The PDK used here is ASAP7 with modified .lib files: the timing, capacitance and power values were changed, while the .lef, .gds and wire RC files are unchanged. All results below are for the modified .lib, and differ from what the original PDK gives.

==> config.mk <==
export PLATFORM = asap7
export DESIGN_NAME = uop_crack_sequencer
export DESIGN_NICKNAME = d
export VERILOG_FILES = /design/src/rtl/ppc_crack_pkg.sv /design/src/rtl/uop_crack_sequencer_mw_step_gen.sv /design/src/rtl/uop_crack_sequencer.sv
export SDC_FILE = /design/constraint.sdc
export NUM_CORES = 1
export LEC_CHECK = 0
export ABC_AREA = 1
export ABC_CLOCK_PERIOD_IN_PS = 680
export BUFFER_PORTS_ARGS = -buffer_cell BUFx3_ASAP7_75t_R
export CORE_MARGIN = 1
export CORE_UTILIZATION = 45
export CORNER = WC
export DETAILED_ROUTE_END_ITERATION = 12
export PLACE_DENSITY = 0.75
export SKIP_LAST_GASP = 1
export SLEW_MARGIN = 20
export SYNTH_ARGS = -nofsm -noshare
export SYNTH_HDL_FRONTEND = slang
export SYNTH_SLANG_ARGS = --single-unit
export WC_NLDM_LIB_FILES = /design/modified/asap7sc7p5t_AO_RVT_SS_nldm_211120.lib /design/modified/asap7sc7p5t_INVBUF_RVT_SS_nldm_220122.lib /design/modified/asap7sc7p5t_OA_RVT_SS_nldm_211120.lib /design/modified/asap7sc7p5t_SIMPLE_RVT_SS_nldm_211120.lib /design/modified/asap7sc7p5t_SEQ_RVT_SS_nldm_220123.lib
==> constraint.sdc <==
# times in ps, capacitances in fF
create_clock -name clk -period 680 [get_ports clk]
set_clock_uncertainty 20 [all_clocks]
set_input_delay 204 -clock clk [delete_from_list [all_inputs] [get_ports clk]]
set_output_delay 204 -clock clk [all_outputs]
set_load 0.5 [all_outputs]
==> src/rtl/ppc_crack_pkg.sv <==
// Shared encodings and helpers for the decode-stage instruction cracker.
package ppc_crack_pkg;

  localparam int unsigned KIND_W = 2;
  localparam int unsigned GPR_W  = 5;

  localparam logic [GPR_W-1:0] LAST_GPR = 5'd31;

  typedef enum logic [KIND_W-1:0] {
    KIND_PLAIN = 2'b00,
    KIND_UPD   = 2'b01,
    KIND_MW    = 2'b10,
    KIND_RSVD  = 2'b11
  } kind_e;

  typedef enum logic [1:0] {
    S_IDLE = 2'b00,
    S_UPD  = 2'b01,
    S_MW   = 2'b10
  } state_e;

  // Per-micro-op control flags handed to the cracker mux
  typedef struct packed {
    logic fetch_stall;
    logic uop_first;
    logic uop_last;
    logic uop_upd;
    logic int_inject;
  } uop_ctl_t;

  // Reserved kind decodes as a plain instruction
  function automatic kind_e norm_kind(input logic [KIND_W-1:0] raw);
    kind_e k;
    k = kind_e'(raw);
    if (k == KIND_RSVD) k = KIND_PLAIN;
    return k;
  endfunction

endpackage

==> src/rtl/uop_crack_sequencer_mw_step_gen.sv <==
// Register/displacement stepper for load/store-multiple micro-op sequences.
module mw_step_gen
  import ppc_crack_pkg::*;
#(
  parameter int unsigned D_WIDTH   = 16,
  parameter int unsigned DISP_STEP = 4
) (
  input  logic               clk,
  input  logic               rst_n,
  input  logic               load,
  input  logic               step,
  input  logic [GPR_W-1:0]   load_rt,
  input  logic [D_WIDTH-1:0] load_d,
  output logic [GPR_W-1:0]   rt,
  output logic [D_WIDTH-1:0] d,
  output logic               last_o
);

  // Load points at the second word; step advances one word; otherwise hold
  always_ff @(posedge clk or negedge rst_n) begin
    if (!rst_n) begin
      rt <= '0;
      d  <= '0;
    end else if (load) begin
      rt <= GPR_W'(load_rt + GPR_W'(1));
      d  <= D_WIDTH'(load_d + D_WIDTH'(DISP_STEP));
    end else if (step) begin
      rt <= GPR_W'(rt + GPR_W'(1));
      d  <= D_WIDTH'(d + D_WIDTH'(DISP_STEP));
    end
  end

  // Final word of the sequence is always the last GPR
  assign last_o = (rt == LAST_GPR);

endmodule

==> src/rtl/uop_crack_sequencer.sv <==
// Steps update-form and multiword instructions through their micro-ops,
// holds fetch mid-sequence and gates interrupts to instruction boundaries.
module uop_crack_sequencer
  import ppc_crack_pkg::*;
#(
  parameter int unsigned PC_WIDTH  = 32,
  parameter int unsigned D_WIDTH   = 16,
  parameter int unsigned DISP_STEP = 4
) (
  input  logic               clk,
  input  logic               rst_n,
  input  logic               issue_valid,
  input  logic [KIND_W-1:0]  issue_kind,
  input  logic [GPR_W-1:0]   issue_rt,
  input  logic [D_WIDTH-1:0] issue_d,
  input  logic               issue_nop,
  input  logic               hold,
  input  logic               int_req,
  output logic               fetch_stall,
  output logic               uop_first,
  output logic               uop_last,
  output logic               uop_upd,
  output logic [GPR_W-1:0]   uop_rt,
  output logic [D_WIDTH-1:0] uop_d,
  output logic               int_inject,
  output logic               int_ack
);

  // The sequencer never sees the PC itself; the width only has to be sane
  if (PC_WIDTH == 0) begin : g_pc_width_bad
    $error("PC_WIDTH must be nonzero");
  end

  state_e             state_q;
  state_e             state_d;
  kind_e              kind;
  logic               mw_load;
  logic               mw_step;
  logic               mw_last;
  logic [GPR_W-1:0]   rt_r;
  logic [D_WIDTH-1:0] d_r;
  uop_ctl_t           ctl;
  logic [GPR_W-1:0]   rt_c;
  logic [D_WIDTH-1:0] d_c;

  assign kind = norm_kind(issue_kind);

  // Counter controls: load on a multi-word issue, step while in MW short of the end
  assign mw_load = !hold && (state_q == S_IDLE) && issue_valid &&
                   (kind == KIND_MW) && (issue_rt != LAST_GPR);
  assign mw_step = !hold && (state_q == S_MW) && !mw_last;

  mw_step_gen #(
    .D_WIDTH   (D_WIDTH),
    .DISP_STEP (DISP_STEP)
  ) u_mw_step_gen (
    .clk     (clk),
    .rst_n   (rst_n),
    .load    (mw_load),
    .step    (mw_step),
    .load_rt (issue_rt),
    .load_d  (issue_d),
    .rt      (rt_r),
    .d       (d_r),
    .last_o  (mw_last)
  );

  // State register
  always_ff @(posedge clk or negedge rst_n) begin
    if (!rst_n) state_q <= S_IDLE;
    else        state_q <= state_d;
  end

  // Next-state logic; hold freezes the sequencer
  always_comb begin
    state_d = state_q;
    if (!hold) begin
      case (state_q)
        S_IDLE: begin
          if (issue_valid) begin
            if (kind == KIND_UPD)    state_d = S_UPD;
            else if (mw_load)        state_d = S_MW;
          end
        end
        S_UPD:   state_d = S_IDLE;
        S_MW:    if (mw_last) state_d = S_IDLE;
        default: state_d = S_IDLE;
      endcase
    end
  end

  // Output decode from state, counters and the issuing instruction
  always_comb begin
    ctl  = '0;
    rt_c = '0;
    d_c  = '0;
    if (rst_n) begin
      case (state_q)
        S_IDLE: begin
          if (issue_valid) begin
            ctl.uop_first = 1'b1;
            case (kind)
              KIND_UPD: ctl.fetch_stall = 1'b1;
              KIND_MW: begin
                rt_c = issue_rt;
                d_c  = issue_d;
                if (issue_rt == LAST_GPR) ctl.uop_last    = 1'b1;
                else                      ctl.fetch_stall = 1'b1;
              end
              default: begin
                ctl.uop_last   = 1'b1;
                ctl.int_inject = issue_nop && int_req && !hold;
              end
            endcase
          end
        end
        S_UPD: begin
          ctl.uop_upd  = 1'b1;
          ctl.uop_last = 1'b1;
        end
        S_MW: begin
          rt_c = rt_r;
          d_c  = d_r;
          if (mw_last) ctl.uop_last    = 1'b1;
          else         ctl.fetch_stall = 1'b1;
        end
        default: ctl = '0;
      endcase
    end
  end

  assign fetch_stall = ctl.fetch_stall;
  assign uop_first   = ctl.uop_first;
  assign uop_last    = ctl.uop_last;
  assign uop_upd     = ctl.uop_upd;
  assign int_inject  = ctl.int_inject;
  assign int_ack     = ctl.int_inject;
  assign uop_rt      = rt_c;
  assign uop_d       = d_c;

endmodule

==> asap7_excerpts/config.mk <==
# Excerpt of asap7/config.mk
# A value set with ?= is a default, which the design's own settings replace.
export DONT_USE_CELLS          = *x1p*_ASAP7* *xp*_ASAP7*
export DONT_USE_CELLS          += SDF* ICG*
export IO_PLACER_H             ?= M4
export IO_PLACER_V             ?= M5
export PLACE_DENSITY ?= 0.60
export MIN_ROUTING_LAYER       ?= M2
export MIN_CLK_ROUTING_LAYER   ?= M4
export MAX_ROUTING_LAYER       ?= M7
==> asap7_excerpts/tech.lef <==
# Excerpt of asap7/lef/asap7_tech_1x_201209.lef
LAYER M1
  TYPE ROUTING ;
  DIRECTION VERTICAL ;
  PITCH 0.036 ;
  WIDTH 0.018 ;
END M1
LAYER M2
  TYPE ROUTING ;
  DIRECTION HORIZONTAL ;
  WIDTH 0.018 ;
  PITCH 0.045 0.036 ;
END M2
LAYER M3
  TYPE ROUTING ;
  DIRECTION VERTICAL ;
  PITCH 0.036 ;
  WIDTH 0.018 ;
END M3
LAYER M4
  TYPE ROUTING ;
  DIRECTION HORIZONTAL ;
  PITCH 0.048 ;
  WIDTH 0.024 ;
END M4
LAYER M5
  TYPE ROUTING ;
  DIRECTION VERTICAL ;
  PITCH 0.048 ;
  WIDTH 0.024 ;
END M5
LAYER M6
  TYPE ROUTING ;
  DIRECTION HORIZONTAL ;
  PITCH 0.064 ;
  WIDTH 0.032 ;
END M6
LAYER M7
  TYPE ROUTING ;
  DIRECTION VERTICAL ;
  PITCH 0.064 ;
  WIDTH 0.032 ;
  TYPE ROUTING ;
  DIRECTION VERTICAL ;
END M7
# Excerpt of asap7/lef/asap7sc7p5t_28_R_1x_220121a.lef
SITE asap7sc7p5t
  CLASS CORE ;
  SIZE 0.054 BY 0.270 ;
END asap7sc7p5t
==> asap7_excerpts/setRC.tcl <==
# Excerpt of asap7/setRC.tcl
# Resistance in kohm and capacitance in fF, per um of wire. Final timing uses extracted values instead.
set_layer_rc -layer M2 -resistance 4.62311E-02 -capacitance 1.84542E-01
set_layer_rc -layer M3 -resistance 3.63251E-02 -capacitance 1.53955E-01
set_layer_rc -layer M4 -resistance 2.03083E-02 -capacitance 1.89434E-01
set_layer_rc -layer M5 -resistance 1.93005E-02 -capacitance 1.71593E-01
set_layer_rc -layer M6 -resistance 1.18619E-02 -capacitance 1.76146E-01
set_layer_rc -layer M7 -resistance 1.25311E-02 -capacitance 1.47030E-01
set_wire_rc -signal -resistance 3.23151E-02 -capacitance 1.73323E-01
set_wire_rc -clock -resistance 5.13971E-02 -capacitance 1.44549E-01
==> asap7_excerpts/modified/cells.lib <==
/* modified .lib (not the original values) */
/* Excerpt of the modified library that the flow read. It holds, for a selection of cell families,
   the type with the most total area after synthesis (run 1). It also covers part of the worst setup
   path after layout (run 1). Some of that path's arcs have their delay table, with only the index
   points near the path's slews and loads. Of an arc's conditions, only those that set its delay on
   the path are kept. The other tables are samples, cut to their first index points. Units and
   nominal conditions, the same in each file, are given once. Everything else is left out. */
/* /design/modified/asap7sc7p5t_AO_RVT_SS_nldm_211120.lib (modified) */
library (asap7sc7p5t_AO_RVT_SS_nldm_211120) {
  delay_model : table_lookup;
  capacitive_load_unit (1,ff);
  leakage_power_unit : "1pW";
  time_unit : "1ps";
  voltage_unit : "1V";
  nom_voltage : 0.63;
  lu_table_template (delay_template_7x7_x1) {
    variable_1 : input_net_transition;
    variable_2 : total_output_net_capacitance;
  }
  power_lut_template (power_template_7x7_x1) {
    variable_1 : input_transition_time;
    variable_2 : total_output_net_capacitance;
  }
  cell (AO32x1_ASAP7_75t_R) {
    area : 0.11664;
    leakage_power () {
      value : 769.277;
    }
    pin (Y) {
      direction : output;
      function : "(A1 * A2 * A3) + (B1 * B2)";
      timing () {
        related_pin : "A3";
        timing_sense : positive_unate;
        timing_type : combinational;
        when : "(A1 * A2 * B1 * !B2)";
        cell_fall (delay_template_7x7_x1) {
          index_1 ("20, 40");
          index_2 ("0.72, 1.44");
          values ( \
            "49.4492, 54.8464", \
            "54.5741, 59.9777" \
          );
        }
      }
      internal_power () {
        related_pin : "B2";
        when : "(!A1 * !A2 * !A3 * B1)";
        rise_power (power_template_7x7_x1) {
          index_1 ("5, 10, 20");
          index_2 ("0.72, 1.44, 2.88");
          values ( \
            "0.0872327, 0.0899244, 0.0925908", \
            "0.0857458, 0.0885495, 0.091238", \
            "0.0837245, 0.0862263, 0.0889284" \
          );
        }
      }
    }
    pin (A1) {
      direction : input;
      capacitance : 0.452969;
    }
    pin (A2) {
      direction : input;
      capacitance : 0.371368;
    }
    pin (A3) {
      direction : input;
      capacitance : 0.418219;
    }
    pin (B1) {
      direction : input;
      capacitance : 0.40293;
    }
    pin (B2) {
      direction : input;
      capacitance : 0.361901;
    }
  }
}
/* /design/modified/asap7sc7p5t_INVBUF_RVT_SS_nldm_220122.lib (modified) */
library (asap7sc7p5t_INVBUF_RVT_SS_nldm_211120) {
  lu_table_template (delay_template_7x7_x1) {
    variable_1 : input_net_transition;
    variable_2 : total_output_net_capacitance;
  }
  cell (BUFx2_ASAP7_75t_R) {
    area : 0.0729;
    leakage_power () {
      value : 848.655;
    }
    pin (Y) {
      direction : output;
      function : "A";
    }
    pin (A) {
      direction : input;
      capacitance : 0.491305;
    }
  }
  cell (BUFx3_ASAP7_75t_R) {
    area : 0.08748;
    pin (Y) {
      direction : output;
      function : "A";
      timing () {
        related_pin : "A";
        timing_sense : positive_unate;
        timing_type : combinational;
        cell_rise (delay_template_7x7_x1) {
          index_1 ("5, 10");
          index_2 ("1.44, 2.88");
          values ( \
            "21.1801, 24.8796", \
            "22.9171, 26.6008" \
          );
        }
        cell_fall (delay_template_7x7_x1) {
          index_1 ("5, 10, 20, 40");
          index_2 ("1.44, 2.88, 5.76, 11.52, 23.04");
          values ( \
            "24.3229, 27.6243, 33.1746, 42.945, 61.5066", \
            "25.9034, 29.2221, 34.7496, 44.5422, 63.1034", \
            "29.4847, 32.8068, 38.3478, 48.1485, 66.7242", \
            "36.2984, 39.5952, 45.1571, 54.9538, 73.3972" \
          );
        }
      }
    }
    pin (A) {
      direction : input;
      capacitance : 0.570076;
    }
  }
  cell (INVx1_ASAP7_75t_R) {
    area : 0.04374;
    leakage_power () {
      value : 367.722;
    }
    pin (Y) {
      direction : output;
      function : "!A";
      timing () {
        related_pin : "A";
        timing_sense : negative_unate;
        timing_type : combinational;
        cell_fall (delay_template_7x7_x1) {
          index_1 ("20, 40");
          index_2 ("0.72, 1.44, 2.88");
          values ( \
            "12.7884, 16.5727, 23.2884", \
            "17.2444, 22.5922, 30.6472" \
          );
        }
      }
    }
    pin (A) {
      direction : input;
      capacitance : 0.700307;
    }
  }
  cell (INVx2_ASAP7_75t_R) {
    area : 0.05832;
    pin (Y) {
      direction : output;
      function : "!A";
      timing () {
        related_pin : "A";
        timing_sense : negative_unate;
        timing_type : combinational;
        cell_fall (delay_template_7x7_x1) {
          index_1 ("5, 10, 20");
          index_2 ("1.44, 2.88");
          values ( \
            "7.34245, 10.7301", \
            "9.08488, 12.4807", \
            "12.1622, 16.1241" \
          );
        }
      }
    }
    pin (A) {
      direction : input;
      capacitance : 1.34233;
    }
  }
}
/* /design/modified/asap7sc7p5t_OA_RVT_SS_nldm_211120.lib (modified) */
library (asap7sc7p5t_OA_RVT_SS_nldm_211120) {
  lu_table_template (delay_template_7x7_x1) {
    variable_1 : input_net_transition;
    variable_2 : total_output_net_capacitance;
  }
  power_lut_template (power_template_7x7_x1) {
    variable_1 : input_transition_time;
    variable_2 : total_output_net_capacitance;
  }
  cell (OAI21x1_ASAP7_75t_R) {
    area : 0.11664;
    leakage_power () {
      value : 1221.89;
    }
    pin (Y) {
      direction : output;
      function : "(!A1 * !A2) + (!B)";
      timing () {
        related_pin : "A1";
        timing_sense : negative_unate;
        timing_type : combinational;
        cell_rise (delay_template_7x7_x1) {
          index_1 ("5, 10, 20");
          index_2 ("0.72, 1.44");
          values ( \
            "11.6363, 15.237", \
            "12.7226, 16.3062", \
            "15.0523, 18.6449" \
          );
        }
      }
      internal_power () {
        related_pin : "B";
        when : "(!A1 * A2)";
        rise_power (power_template_7x7_x1) {
          index_1 ("5, 10, 20");
          index_2 ("0.72, 1.44, 2.88");
          values ( \
            "0.314979, 0.31892, 0.322378", \
            "0.30938, 0.313313, 0.318888", \
            "0.30183, 0.307127, 0.310843" \
          );
        }
      }
    }
    pin (A1) {
      direction : input;
      capacitance : 1.14135;
    }
    pin (A2) {
      direction : input;
      capacitance : 0.970547;
    }
    pin (B) {
      direction : input;
      capacitance : 1.29599;
    }
  }
}
/* /design/modified/asap7sc7p5t_SIMPLE_RVT_SS_nldm_211120.lib (modified) */
library (asap7sc7p5t_SIMPLE_RVT_SS_nldm_211120) {
  lu_table_template (delay_template_7x7_x1) {
    variable_1 : input_net_transition;
    variable_2 : total_output_net_capacitance;
  }
  cell (AND2x2_ASAP7_75t_R) {
    area : 0.08748;
    leakage_power () {
      value : 1287.32;
    }
    pin (Y) {
      direction : output;
      function : "(A * B)";
      timing () {
        related_pin : "A";
        timing_sense : positive_unate;
        timing_type : combinational;
        cell_rise (delay_template_7x7_x1) {
          index_1 ("5, 10, 20");
          index_2 ("1.44, 2.88");
          values ( \
            "20.9654, 25.1692", \
            "22.0219, 26.2236", \
            "23.9628, 28.1514" \
          );
        }
      }
    }
    pin (A) {
      direction : input;
      capacitance : 0.384847;
    }
    pin (B) {
      direction : input;
      capacitance : 0.421734;
    }
  }
  cell (NAND2x1_ASAP7_75t_R) {
    area : 0.08748;
    leakage_power () {
      value : 662.935;
    }
    pin (Y) {
      direction : output;
      function : "(!A) + (!B)";
    }
    pin (A) {
      direction : input;
      capacitance : 0.980393;
    }
    pin (B) {
      direction : input;
      capacitance : 0.979911;
    }
  }
  cell (NAND2x2_ASAP7_75t_R) {
    area : 0.1458;
    pin (Y) {
      direction : output;
      function : "(!A) + (!B)";
      timing () {
        related_pin : "B";
        timing_sense : negative_unate;
        timing_type : combinational;
        cell_rise (delay_template_7x7_x1) {
          index_1 ("5, 10, 20");
          index_2 ("1.44, 2.88, 5.76");
          values ( \
            "13.4318, 18.6865, 28.789", \
            "15.2291, 20.5311, 30.5663", \
            "18.9458, 24.0707, 34.3424" \
          );
        }
      }
    }
    pin (A) {
      direction : input;
      capacitance : 1.89869;
    }
    pin (B) {
      direction : input;
      capacitance : 2.02561;
    }
  }
  cell (NOR2x1_ASAP7_75t_R) {
    area : 0.08748;
    leakage_power () {
      value : 1027.92;
    }
    pin (Y) {
      direction : output;
      function : "(!A * !B)";
      timing () {
        related_pin : "A";
        timing_sense : negative_unate;
        timing_type : combinational;
        cell_rise (delay_template_7x7_x1) {
          index_1 ("5, 10");
          index_2 ("0.72, 1.44");
          values ( \
            "14.363, 19.1526", \
            "16.0441, 20.8692" \
          );
        }
      }
    }
    pin (A) {
      direction : input;
      capacitance : 1.08124;
    }
    pin (B) {
      direction : input;
      capacitance : 1.099;
    }
  }
  cell (OR3x1_ASAP7_75t_R) {
    area : 0.08748;
    leakage_power () {
      value : 660.957;
    }
    pin (Y) {
      direction : output;
      function : "(A) + (B) + (C)";
      timing () {
        related_pin : "A";
        timing_sense : positive_unate;
        timing_type : combinational;
        cell_rise (delay_template_7x7_x1) {
          index_1 ("5, 10, 20");
          index_2 ("0.72, 1.44, 2.88");
          values ( \
            "21.1759, 26.5405, 36.8202", \
            "23.0956, 28.4866, 38.8147", \
            "26.924, 32.2864, 42.4972" \
          );
        }
      }
    }
    pin (A) {
      direction : input;
      capacitance : 0.648031;
    }
    pin (B) {
      direction : input;
      capacitance : 0.602866;
    }
    pin (C) {
      direction : input;
      capacitance : 0.60348;
    }
  }
  cell (TIEHIx1_ASAP7_75t_R) {
    area : 0.04374;
    leakage_power () {
      value : 0.82382;
    }
    pin (H) {
      direction : output;
      function : "1";
    }
  }
  cell (XNOR2x1_ASAP7_75t_R) {
    area : 0.17496;
    leakage_power () {
      value : 1395.92;
    }
    pin (Y) {
      direction : output;
      function : "(A * B) + (!A * !B)";
      timing () {
        related_pin : "A";
        timing_sense : positive_unate;
        timing_type : combinational;
        when : "B";
        cell_rise (delay_template_7x7_x1) {
          index_1 ("5, 10, 20");
          index_2 ("0.72, 1.44, 2.88");
          values ( \
            "20.5645, 23.0423, 27.1037", \
            "21.6098, 24.0301, 28.2403", \
            "24.1112, 26.4423, 30.5537" \
          );
        }
      }
    }
    pin (A) {
      direction : input;
      capacitance : 1.29558;
    }
    pin (B) {
      direction : input;
      capacitance : 1.30379;
    }
  }
}
/* /design/modified/asap7sc7p5t_SEQ_RVT_SS_nldm_220123.lib (modified) */
library (asap7sc7p5t_SEQ_RVT_SS_nldm_220123) {
  lu_table_template (delay_template_7x7) {
    variable_1 : input_net_transition;
    variable_2 : total_output_net_capacitance;
  }
  power_lut_template (passive_power_template_7x1) {
    variable_1 : input_transition_time;
  }
  cell (DFFASRHQNx1_ASAP7_75t_R) {
    area : 0.37908;
    leakage_power () {
      value : 2883.16;
    }
    pin (QN) {
      direction : output;
      function : "IQN";
      timing () {
        related_pin : "CLK";
        timing_sense : non_unate;
        timing_type : rising_edge;
        cell_rise (delay_template_7x7) {
          index_1 ("5, 10, 20");
          index_2 ("0.72, 1.44");
          values ( \
            "61.8371, 68.5044", \
            "63.3475, 70.0269", \
            "66.3965, 73.0823" \
          );
        }
      }
    }
    pin (CLK) {
      direction : input;
      capacitance : 0.468701;
      internal_power () {
        when : "(!D * !RESETN * !SETN * !QN)";
        rise_power (passive_power_template_7x1) {
          index_1 ("5, 10");
          values ( \
            "0.373592, 0.370825" \
          );
        }
      }
    }
    pin (D) {
      direction : input;
      capacitance : 0.570036;
    }
    pin (RESETN) {
      direction : input;
      capacitance : 0.760347;
    }
    pin (SETN) {
      direction : input;
      capacitance : 1.10852;
    }
    ff (IQN,IQNN) {
      clear : "!SETN";
      clocked_on : "CLK";
      next_state : "!D";
      preset : "!RESETN";
    }
  }
}
(results with the modified .lib)
# Cells and area after synthesis (run 1), for the excerpt's cell types
synth_cell_usage:
  columns: ["lib_cell", "n", "area_um2"]
  rows:
  - ["DFFASRHQNx1", 23, 8.719]
  - ["OAI21x1", 45, 5.249]
  - ["AO32x1", 23, 2.683]
  - ["BUFx2", 31, 2.260]
  - ["INVx1", 48, 2.100]
  - ["AND2x2", 23, 2.012]
  - ["NAND2x1", 12, 1.050]
  - ["NOR2x1", 8, 0.700]
  - ["XNOR2x1", 2, 0.350]
  - ["NAND2x2", 2, 0.292]
  - ["BUFx3", 3, 0.262]
  - ["OR3x1", 2, 0.175]
  - ["INVx2", 2, 0.117]
  - ["TIEHIx1", 1, 0.044]
  - ["types not in the excerpt (18)", 63, 7.013]
  - ["total", 288, 33.024]

# Slew, load and delay along the final worst setup path (run 1)
# Loads are pin plus wire capacitance. Wire resistance can move a delay away from a plain table lookup.
layout_path_start:
  path_kind: "input-to-output"
  input_arrival_ps: 204.0
layout_arcs:
  columns: ["lib_cell", "arc", "edges", "wire_delay_in_ps", "input_slew_ps", "fanout", "output_load_fF", "arc_delay_ps"]
  rows:
  - ["BUFx3", "A -> Y", "rise -> rise", 0.0, 0.1, 2, 1.83, 20.5]
  - ["INVx2", "A -> Y", "rise -> fall", 0.1, 15.1, 1, 2.14, 12.3]
  - ["NAND2x2", "B -> Y", "fall -> rise", 0.2, 13.9, 3, 2.62, 20.9]
  - ["INVx1", "A -> Y", "rise -> fall", 0.2, 31.2, 3, 2.63, 26.0]
  - ["BUFx3", "A -> Y", "fall -> fall", 0.2, 32.0, 11, 6.72, 42.8]
  - ["AO32x1", "A3 -> Y", "fall -> fall", 3.1, 32.6, 1, 0.67, 52.3]
  - ["BUFx3", "A -> Y", "fall -> fall", 0.1, 19.9, 1, 0.67, 27.6]
layout_path_end:
  t_arrival_ps: 410.3
  required_ps: 456.0
  setup_slack_ps: 45.7

(results with the modified .lib)
==> flow_summary.json, run 1 <==
{
  "status": "complete, no violations",
  "cts_htree_levels": 1,
  "routed_wl_microns": 686,
  "seq_area_sq_um": 8.72,
  "clk_pin_slew_worst_paths_ps": 64,
  "die_h_microns": 10.6,
  "power_density_mw_per_mm2": 6300,
  "track_usage": 0.0780,
  "final_antenna_net_count": 0,
  "finalMaxSlewViolations": 0,
  "syn_area_sq_um": 33.0,
  "final_common_cell": "BUFx3",
  "critPathMaxFanout": 11,
  "setup_viol": 0,
  "cts_root_buf": "BUFx2",
  "worst_slew_pin_slew_ps": 180,
  "slew_headroom": 0.438,
  "p_total_uw": 241,
  "power_leakage_uw": 0.253,
  "critical_path_class": "in2out",
  "clkSinkCount": 23,
  "gp_congestion": 0.552,
  "hold_class": "reg2reg",
  "place_hpwl_microns": 517,
  "grt_max_degree": 25,
  "synth.avg_cell_area_sq_um": 0.115,
  "worst_ir_drop_vdd_mv": 1.43,
  "clockBufferDepth": 2,
  "post-route-period-util": 0.933,
  "io_pins": 56,
  "ys_warn_count": 1,
  "cts_resized": 0,
  "cp.arrival_ps": 410,
  "core_area_sq_um": 71.4,
  "min_period_ps": 634,
  "io_buffers": 55,
  "synthToLayoutAreaGrowth_pct": 15.8,
  "final_area_sq_um": 38.3,
  "layout-drive-gt1-share": 0.322,
  "dp_cells": 396,
  "syn_inst": 288,
  "multi_input_area_sq_um": 18.6,
  "cts_setup_buffers": 0,
  "die_w_microns": 10.6,
  "yosysUniqueCellTypes": 32,
  "gr-total-overflow": 0,
  "first_global_vias": 2485,
  "fill_cells": 426,
  "tns_ps": 0,
  "antennaDiodeCount": 0,
  "mostFrequentLayoutCells": "BUFx3, INVx1, OAI21x1",
  "drv_cap": 0,
  "synth_seq_cells": 23,
  "drt_pass1_iterations": 4,
  "num_vias": 2628,
  "stdcell_count": 400,
  "start_util": 0.462,
  "dr.first_iter.drc_count": 49,
  "fmax_mhz": 1580,
  "ys_seq_area_frac": 0.264,
  "wl_per_cell_microns": 1.72,
  "clk_latency_ps": 73,
  "rsz0062_at_grt": "false",
  "crit_path_end_kind": "primary output",
  "grt_pass1_wl_microns": 1150,
  "dieArea_sq_um": 112,
  "cts-buffers-inserted": 3,
  "final_util": 0.536,
  "viasPerCell": 6.57,
  "cts_tree": "built",
  "critPathRequiredTime_ps": 456,
  "final_net_count": 368,
  "placed_area_sq_um": 38.0,
  "rows": 31,
  "start_kind": "primary input",
  "drc_errors": 0,
  "final_hold_viol_count": 0,
  "hold_buffers": 0
}
[cells in the mapped netlist, drive strengths merged]
library cell	count	area, sq um
AND2	25	2.30
AND3	18	1.72
AND4	2	0.204
AND5	1	0.117
AO21	16	1.44
AO32	23	2.68
AOI21	5	0.583
BUF	39	3.34
DFFASRHQN	23	8.72
INV	51	2.29
NAND2	14	1.34
NOR2	8	0.700
OA21	3	0.306
OAI21	45	5.25
OAI22	6	0.875
OR2	1	0.0875
OR3	2	0.175
TIEHI	1	0.0437
XNOR2	2	0.350
XOR2	3	0.496
[logic make-up after synthesis]
family,synth area share
AO/OA/AOI/OAI,0.337
buffers and inverters,0.170
AND/OR/NAND/NOR,0.201
flip-flops,0.264
XOR/XNOR,0.0256
other,0.00132
[report_power, final]
part / switching, uW / internal, uW / leakage (uW) / total [uW]
Sequential: 7.41 / 83.5 / 0.0362 / 91.0
Clock: 10.1 / 5.11 / 0.00170 / 15.2
Combinational: 67.6 / 67.2 / 0.215 / 135
Total: 85.1 / 156 / 0.253 / 241
[registers in the layout (all words and copies together), names as in the netlist]
name and count:
u_mw_step_gen.rt 5, u_mw_step_gen.d 16, state_q 2
[stage by stage]
step	hold WS, ps	worst slack [ps]
after floorplan	44.6	22.4
after global placement	46.5	46.1
after detailed placement	47.4	45.3
after CTS	45.8	44.3
after global routing	47.4	35.4
final	45.1	45.7
[area by class of cell]
type	count	share of cell area
clock buffers	4	0.00762
inverters	51	0.0598
multi-input cells	174	0.487
flip-flops and latches	23	0.228
well taps	62	0.0473
tie cells	23	0.0263
repair buffers	63	0.144
[routing by layer]
| layer | GRT usage | vias up | wire length (microns) |
|---|---|---|---|
| M1 | - | 1020 | - |
| M2 | 0.180 | 1402 | 255 |
| M3 | 0.156 | 176 | 329 |
| M4 | 0.0270 | 30 | 79 |
| M5 | 0.0148 | 0 | 21 |
| M6 | 0 | 0 | 0 |
| M7 | 0 | - | 0 |
[worst max-delay path: stages]
cell,delay (ps)
BUFx3,20
INVx2,12
NAND2x2,21
INVx1,26
BUFx3,43
AO32x1,52
BUFx3,28
[worst paths after layout]
kind                       slack, ps  cells past startpoint                  to          startpoint
max                               46                      7           uop_d[11]       issue_kind[0]
min                               45                      1  u_mw_step_gen.d[5]  u_mw_step_gen.d[5]
max reg2reg                      195                      8  u_mw_step_gen.d[6]          state_q[0]
min reg2reg                       45                      1  u_mw_step_gen.d[5]  u_mw_step_gen.d[5]
max in group asynchronous        453                      2  u_mw_step_gen.d[6]               rst_n
min in group asynchronous        150                      2          state_q[0]               rst_n
(Power assumes the default switching activity.)
==> run 2, diff against run 1 <==
--- a/config.mk
+++ b/config.mk
@@ -8,11 +8,13 @@
 export ABC_AREA = 1
 export ABC_CLOCK_PERIOD_IN_PS = 680
 export BUFFER_PORTS_ARGS = -buffer_cell BUFx3_ASAP7_75t_R
+export CAP_MARGIN = 20
 export CORE_MARGIN = 1
 export CORE_UTILIZATION = 45
 export CORNER = WC
 export DETAILED_ROUTE_END_ITERATION = 12
 export PLACE_DENSITY = 0.75
+export SETUP_SLACK_MARGIN = 50.0
 export SKIP_LAST_GASP = 1
 export SLEW_MARGIN = 20
 export SYNTH_ARGS = -nofsm -noshare
(results with the modified .lib)
==> run 2 against run 1 <==
  * Non-clock buffer count grew 2
  * Design area rose by 1.0%
  * Power increased by 0.39%
  * Worst hold slack better by 0.17 ps
  * Routed wire length shrank 0.15%
  * Fmax increased by 2.1%
  * Highest routed layer unchanged
==> flow_summary.json, run 2 (same netlist as run 1, synthesis figures left out) <==
{
  "path_buf_inv": 5,
  "slew_headroom": 0.418,
  "gr-max-usage-layer": "M2",
  "use_m2": 0.183,
  "critPathRequiredTime_ps": 456,
  "crit_chain": "BUFx3 > INVx2 > NAND2x2 > INVx3 > BUFx6f > AO32x1 > BUFx3",
  "mostFrequentLayoutCells": "BUFx3, INVx1, OAI21x1",
  "routed_wl_microns": 685,
  "final_common_cell": "BUFx3",
  "cts_root_buf": "BUFx2",
  "start_kind": "primary input",
  "clk_pin_slew_worst_paths_ps": 68,
  "dr.first_iter.drc_count": 96,
  "grtUsagem3": 0.147,
  "gr-total-overflow": 0,
  "crit_path_end_kind": "primary output",
  "clockBufferDepth": 2,
  "grt_pass1_wl_microns": 1140,
  "power_leakage_uw": 0.258,
  "io_pins": 56,
  "num_vias": 2668,
  "max_stage_delay_ps": 52,
  "setup_viol": 0,
  "core_area_sq_um": 71.4,
  "io_buffers": 55,
  "layout-drive-gt1-share": 0.338,
  "p_total_uw": 242,
  "cp.arrival_ps": 397,
  "min_period_ps": 621,
  "critical_path_class": "in2out",
  "top_register": "u_mw_step_gen.d",
  "power_density_mw_per_mm2": 6260,
  "finalMaxSlewViolations": 0,
  "clkSinkCount": 23,
  "wl_per_cell_microns": 1.70,
  "worst_slew_pin_slew_ps": 186,
  "first_global_vias": 2478,
  "crit_path_frequent_cell": "BUFx3",
  "viasPerCell": 6.64,
  "whs_ps": 45.2,
  "place_hpwl_microns": 533,
  "die_h_microns": 10.6,
  "gp_congestion": 0.530,
  "critPathTopFamily": "buffers and inverters",
  "fmax_mhz": 1610,
  "final_area_sq_um": 38.7,
  "status": "complete, no violations",
  "rrSetupSlack_ps": 197,
  "reg_top3": "u_mw_step_gen.d (16), u_mw_step_gen.rt (5), state_q (2)",
  "drc_errors": 0,
  "hold_buffers": 0,
  "fill_cells": 401,
  "tns_ps": 0,
  "slowest_stage": "AO32x1",
  "track_usage": 0.0773,
  "final_net_count": 370,
  "largest_register_ffs": 16,
  "post-route-period-util": 0.914,
  "worst_ir_drop_vdd_mv": 1.30,
  "clk_latency_ps": 74,
  "cts_htree_levels": 1,
  "rows": 31,
  "critPathMaxFanout": 14,
  "drv_cap": 0,
  "placed_area_sq_um": 38.2,
  "final_antenna_net_count": 0,
  "rsz0062_at_grt": "false",
  "start_util": 0.462,
  "grt_max_degree": 25,
  "dieArea_sq_um": 112,
  "synthToLayoutAreaGrowth_pct": 17.0,
  "die_w_microns": 10.6,
  "drt_pass1_iterations": 4,
  "antennaDiodeCount": 0,
  "cts-buffers-inserted": 3,
  "hold_class": "reg2reg",
  "cts_tree": "built",
  "globalRoutem4Util": 0.0237,
  "final_hold_viol_count": 0
}
==> run 2: final timing paths <==
kind                                startpoint                  end  depth (start not counted)
setup / recovery                 issue_kind[0]            uop_rt[0]                          7
hold / removal             u_mw_step_gen.rt[3]  u_mw_step_gen.rt[3]                          1
setup reg to reg                    state_q[1]  u_mw_step_gen.d[11]                          8
hold reg to reg            u_mw_step_gen.rt[3]  u_mw_step_gen.rt[3]                          1
max in group asynchronous                rst_n  u_mw_step_gen.d[10]                          2
min in group asynchronous                rst_n           state_q[0]                          2
==> run 2: through the flow <==
step / utilization / setup WS [ps] / cells
after floorplan: - / 43.9 / 310
after global routing: 0.541 / 52.3 / 402
final: 0.541 / 58.6 / 402
after global placement: 0.535 / 32.2 / 396
after CTS: 0.541 / 57.9 / 402
after detailed placement: 0.535 / 29.8 / 396
==> run 2: metal layers <==
| layer | routed length (microns) | vias to the layer above |
|---|---|---|
| M2 | 244 | 1407 |
| M1 | - | 1026 |
| M5 | 31 | 0 |
| M3 | 318 | 202 |
| M6 | 0 | 0 |
| M4 | 90 | 33 |
| M7 | 0 | - |
==> run 2: power by group <==
| part | total, uW | internal, uW | leakage (uW) | switching, uW |
|---|---|---|---|---|
| combinational | 136 | 67.8 | 0.220 | 68.2 |
| clock | 15.0 | 4.32 | 0.00164 | 10.7 |
| sequential | 90.9 | 83.5 | 0.0362 | 7.36 |
==> run 2: cell type report <==
class | count | area (sq um) | share of cell area
inverter | 51 | 2.33 | 0.0604
sequential | 23 | 8.72 | 0.226
multi-input combinational | 174 | 18.8 | 0.485
clock inverter | 1 | 0.0583 | 0.00151
clock buffer | 3 | 0.219 | 0.00566
tap | 62 | 1.81 | 0.0468
tie | 23 | 1.01 | 0.0260
timing repair buffer | 65 | 5.74 | 0.149
==> run 2: timing repair <==
item | in CTS | in global routing
resized for setup | 1 | 1
setup endpoints to repair | 16 | 21
pin swaps | 0 | 0
setup buffers | 2 | 0
==> run 3, diff against run 2 <==
--- a/config.mk
+++ b/config.mk
@@ -6,12 +6,12 @@
 export NUM_CORES = 1
 export LEC_CHECK = 0
 export ABC_AREA = 1
-export ABC_CLOCK_PERIOD_IN_PS = 680
 export BUFFER_PORTS_ARGS = -buffer_cell BUFx3_ASAP7_75t_R
 export CAP_MARGIN = 20
 export CORE_MARGIN = 1
 export CORE_UTILIZATION = 45
 export CORNER = WC
+export CTS_BUF_LIST = BUFx4_ASAP7_75t_R
 export DETAILED_ROUTE_END_ITERATION = 12
 export PLACE_DENSITY = 0.75
 export SETUP_SLACK_MARGIN = 50.0
@@ -19,5 +19,7 @@
 export SLEW_MARGIN = 20
 export SYNTH_ARGS = -nofsm -noshare
 export SYNTH_HDL_FRONTEND = slang
+export SYNTH_HIERARCHICAL = 1
+export SYNTH_MINIMUM_KEEP_SIZE = 0
 export SYNTH_SLANG_ARGS = --single-unit
 export WC_NLDM_LIB_FILES = /design/modified/asap7sc7p5t_AO_RVT_SS_nldm_211120.lib /design/modified/asap7sc7p5t_INVBUF_RVT_SS_nldm_220122.lib /design/modified/asap7sc7p5t_OA_RVT_SS_nldm_211120.lib /design/modified/asap7sc7p5t_SIMPLE_RVT_SS_nldm_211120.lib /design/modified/asap7sc7p5t_SEQ_RVT_SS_nldm_220123.lib
(results with the modified .lib)
==> run 3 against run 2 <==
  * Combinational power about the same
  * Critical path depth down 2
  * Setup slack better by 9.5 ps
  * Synthesized cell count up 1.0%
  * Routed wire length up 5.5%
  * Count of clock-buffer cells in the layout up 1
==> flow_summary.json, run 3 <==
{
  "final_antenna_net_count": 0,
  "worst_slew_pin_slew_ps": 124,
  "die_h_microns": 10.8,
  "power_density_mw_per_mm2": 5940,
  "antennaDiodeCount": 0,
  "critical_path_class": "in2out",
  "rrSetupSlack_ps": 172,
  "crit_chain": "BUFx3 > AND3x1 > BUFx3 > AO21x2 > BUFx3",
  "final_net_count": 394,
  "intPower_uw": 160,
  "wl_m4_microns": 60,
  "place_hpwl_microns": 579,
  "synth_area_leader_cell": "DFFASRHQNx1",
  "gr-total-overflow": 0,
  "synth_commonest_cells": "AND3x1, INVx1, NOR2x1",
  "synthToLayoutAreaGrowth_pct": 19.2,
  "viasPerCell": 6.47,
  "cts-buffers-inserted": 3,
  "clk_pin_slew_worst_paths_ps": 38,
  "power_frac_comb": 0.541,
  "syn_inst": 291,
  "dr.first_iter.drc_count": 45,
  "syn_area_sq_um": 34.6,
  "ys.flop_type": "DFFASRHQNx1",
  "finalMaxSlewViolations": 0,
  "cp.arrival_ps": 388,
  "setup_viol": 0,
  "io_buffers": 55,
  "critPathTopFamily": "buffers and inverters",
  "start_util": 0.461,
  "p_total_uw": 245,
  "placed_area_sq_um": 40.7,
  "final_hold_viol_count": 0,
  "critPathMaxFanout": 13,
  "ys_warn_count": 33,
  "cts_tree": "built",
  "path_buf_inv": 3,
  "mostFrequentLayoutCells": "BUFx3, AND3x1, INVx1",
  "seq_power_share": 0.381,
  "max_stage_delay_ps": 44,
  "r2r-end": "u_mw_step_gen/d[15]",
  "first_global_vias": 2594,
  "synthTopCellsByArea": "DFFASRHQNx1, AND3x1, OAI21x1, NOR2x1, AND2x2",
  "min_from": "u_mw_step_gen/rt[4]",
  "cts_htree_levels": 1,
  "hold_class": "reg2reg",
  "final_area_sq_um": 41.3,
  "ys_seq_area_frac": 0.252,
  "io_pins": 56,
  "wl_m2_microns": 269,
  "grt_pass1_wl_microns": 1170,
  "dieArea_sq_um": 116,
  "rsz0062_at_grt": "false",
  "critPathRequiredTime_ps": 456,
  "gp_congestion": 0.574,
  "crit_path_frequent_cell": "BUFx3",
  "clkSinkCount": 23,
  "tns_ps": 0,
  "synth_top_cell_area_share": 0.252,
  "die_w_microns": 10.8,
  "synthMostInstantiatedCell": "AND3x1",
  "rows": 32,
  "fmax_mhz": 1630,
  "switching_share": 0.345,
  "r2r_cells": 12,
  "power_leakage_uw": 0.307,
  "async_reset_ff_frac": 1.00,
  "whs_ps": 46.7,
  "drc_errors": 0,
  "synth.avg_cell_area_sq_um": 0.119,
  "worst_ir_drop_vdd_mv": 1.71,
  "min_period_ps": 612,
  "post-route-period-util": 0.900,
  "crit_path_end_kind": "primary output",
  "clockBufferDepth": 2,
  "track_usage": 0.0788,
  "worstHoldEndpoint": "u_mw_step_gen/rt[4]",
  "grt_max_degree": 24,
  "drv_cap": 0,
  "status": "complete, no violations",
  "wl_per_cell_microns": 1.69,
  "wl_m3_microns": 363,
  "slew_headroom": 0.612,
  "core_area_sq_um": 75.1,
  "largest_register_ffs": 16,
  "reg_top3": "u_mw_step_gen/d (16), u_mw_step_gen/rt (5), state_q (2)",
  "synth_seq_cells": 23,
  "start_kind": "primary input",
  "r2r-start": "state_q[0]",
  "num_vias": 2770,
  "power.share.clock": 0.078,
  "final_common_cell": "BUFx3",
  "clk_latency_ps": 76,
  "p_sw_uw": 84.5,
  "routed_wl_microns": 723,
  "top_register": "u_mw_step_gen/d",
  "cts_root_buf": "BUFx4",
  "yosysUniqueCellTypes": 31,
  "drt_pass1_iterations": 3,
  "slowest_stage": "BUFx3",
  "min_path_cells": 1,
  "layout-drive-gt1-share": 0.379
}
==> run 3: cell count changes after synthesis, moves of 4 or more <==
cell     change
BUFx2       -25
AO32x1      -23
OAI21x1     -23
AND3x1      +22
NOR2x1      +19
AO21x2      +17
INVx1       -15
AO21x1       +9
AND2x4       +5
OAI22x1      +5
BUFx12f      +4
==> run 3: worst max path at each step <==
stage	start	to	slack, ps	depth (start not counted)
6_report	rst_n	uop_rt[0]	68	5
3_5_place_dp	issue_kind[0]	u_mw_step_gen/d[15]	34	13
5_1_grt	rst_n	uop_rt[0]	59	5
4_1_cts	issue_kind[0]	int_ack	50	7
2_1_floorplan	issue_kind[0]	int_inject	94	6
3_3_place_gp	issue_kind[0]	u_mw_step_gen/d[15]	43	13
==> run 3: power by group through the flow <==
stage / combinational, uW / clock [uW] / sequential, uW
2_1_floorplan: 114 / 0 / 93.4
3_3_place_gp: 131 / 0 / 94.8
3_5_place_dp: 132 / 0 / 94.8
4_1_cts: 132 / 19.6 / 93.3
5_1_grt: 138 / 20.7 / 94.2
6_report: 133 / 19.2 / 93.4
==> run 3: repair_timing <==
| item | 4_1_cts | 5_1_grt |
|---|---|---|
| setup endpoints to repair | 10 | 11 |
| resized for setup | 1 | 2 |
| hold buffers | 0 | 0 |
| setup buffers | 0 | 1 |
==> run 3: logic make-up after synthesis <==
| kind of cell | after synthesis | synth area share |
|---|---|---|
| DFF | 23 | 0.252 |
| buffers and inverters | 52 | 0.114 |
| AOI/OAI and AO/OA | 84 | 0.263 |
| other | 2 | 0.00253 |
| and+or+nand+nor | 124 | 0.339 |
| xor gates and xnor gates | 6 | 0.0290 |
==> run 3: layout make-up <==
| class | instances | area (sq um) |
|---|---|---|
| timing repair buffer | 64 | 5.72 |
| tap | 64 | 1.87 |
| tie | 23 | 1.01 |
| fill | 446 | 33.8 |
| multi-input combinational | 214 | 21.9 |
| inverter | 36 | 1.65 |
| sequential | 23 | 8.72 |
| clock buffer | 4 | 0.408 |
==> run 3: layer usage <==
layer  part of all wire  vias up  GRT usage
M5                0.040        0     0.0209
M4                0.083       37     0.0226
M1                    -     1082          -
M6                    0        0          0
M2                 0.37     1512      0.175
M3                 0.50      139      0.164
M7                    0        -          0
==> run 3: per-stage QoR <==
step / utilization / setup slack (ps) / instances
3_5_place_dp: 0.542 / 34.0 / 423
2_1_floorplan: - / 94.1 / 312
5_1_grt: 0.550 / 59.5 / 428
6_report: 0.550 / 68.0 / 428
4_1_cts: 0.548 / 50.0 / 427
3_3_place_gp: 0.542 / 43.1 / 423
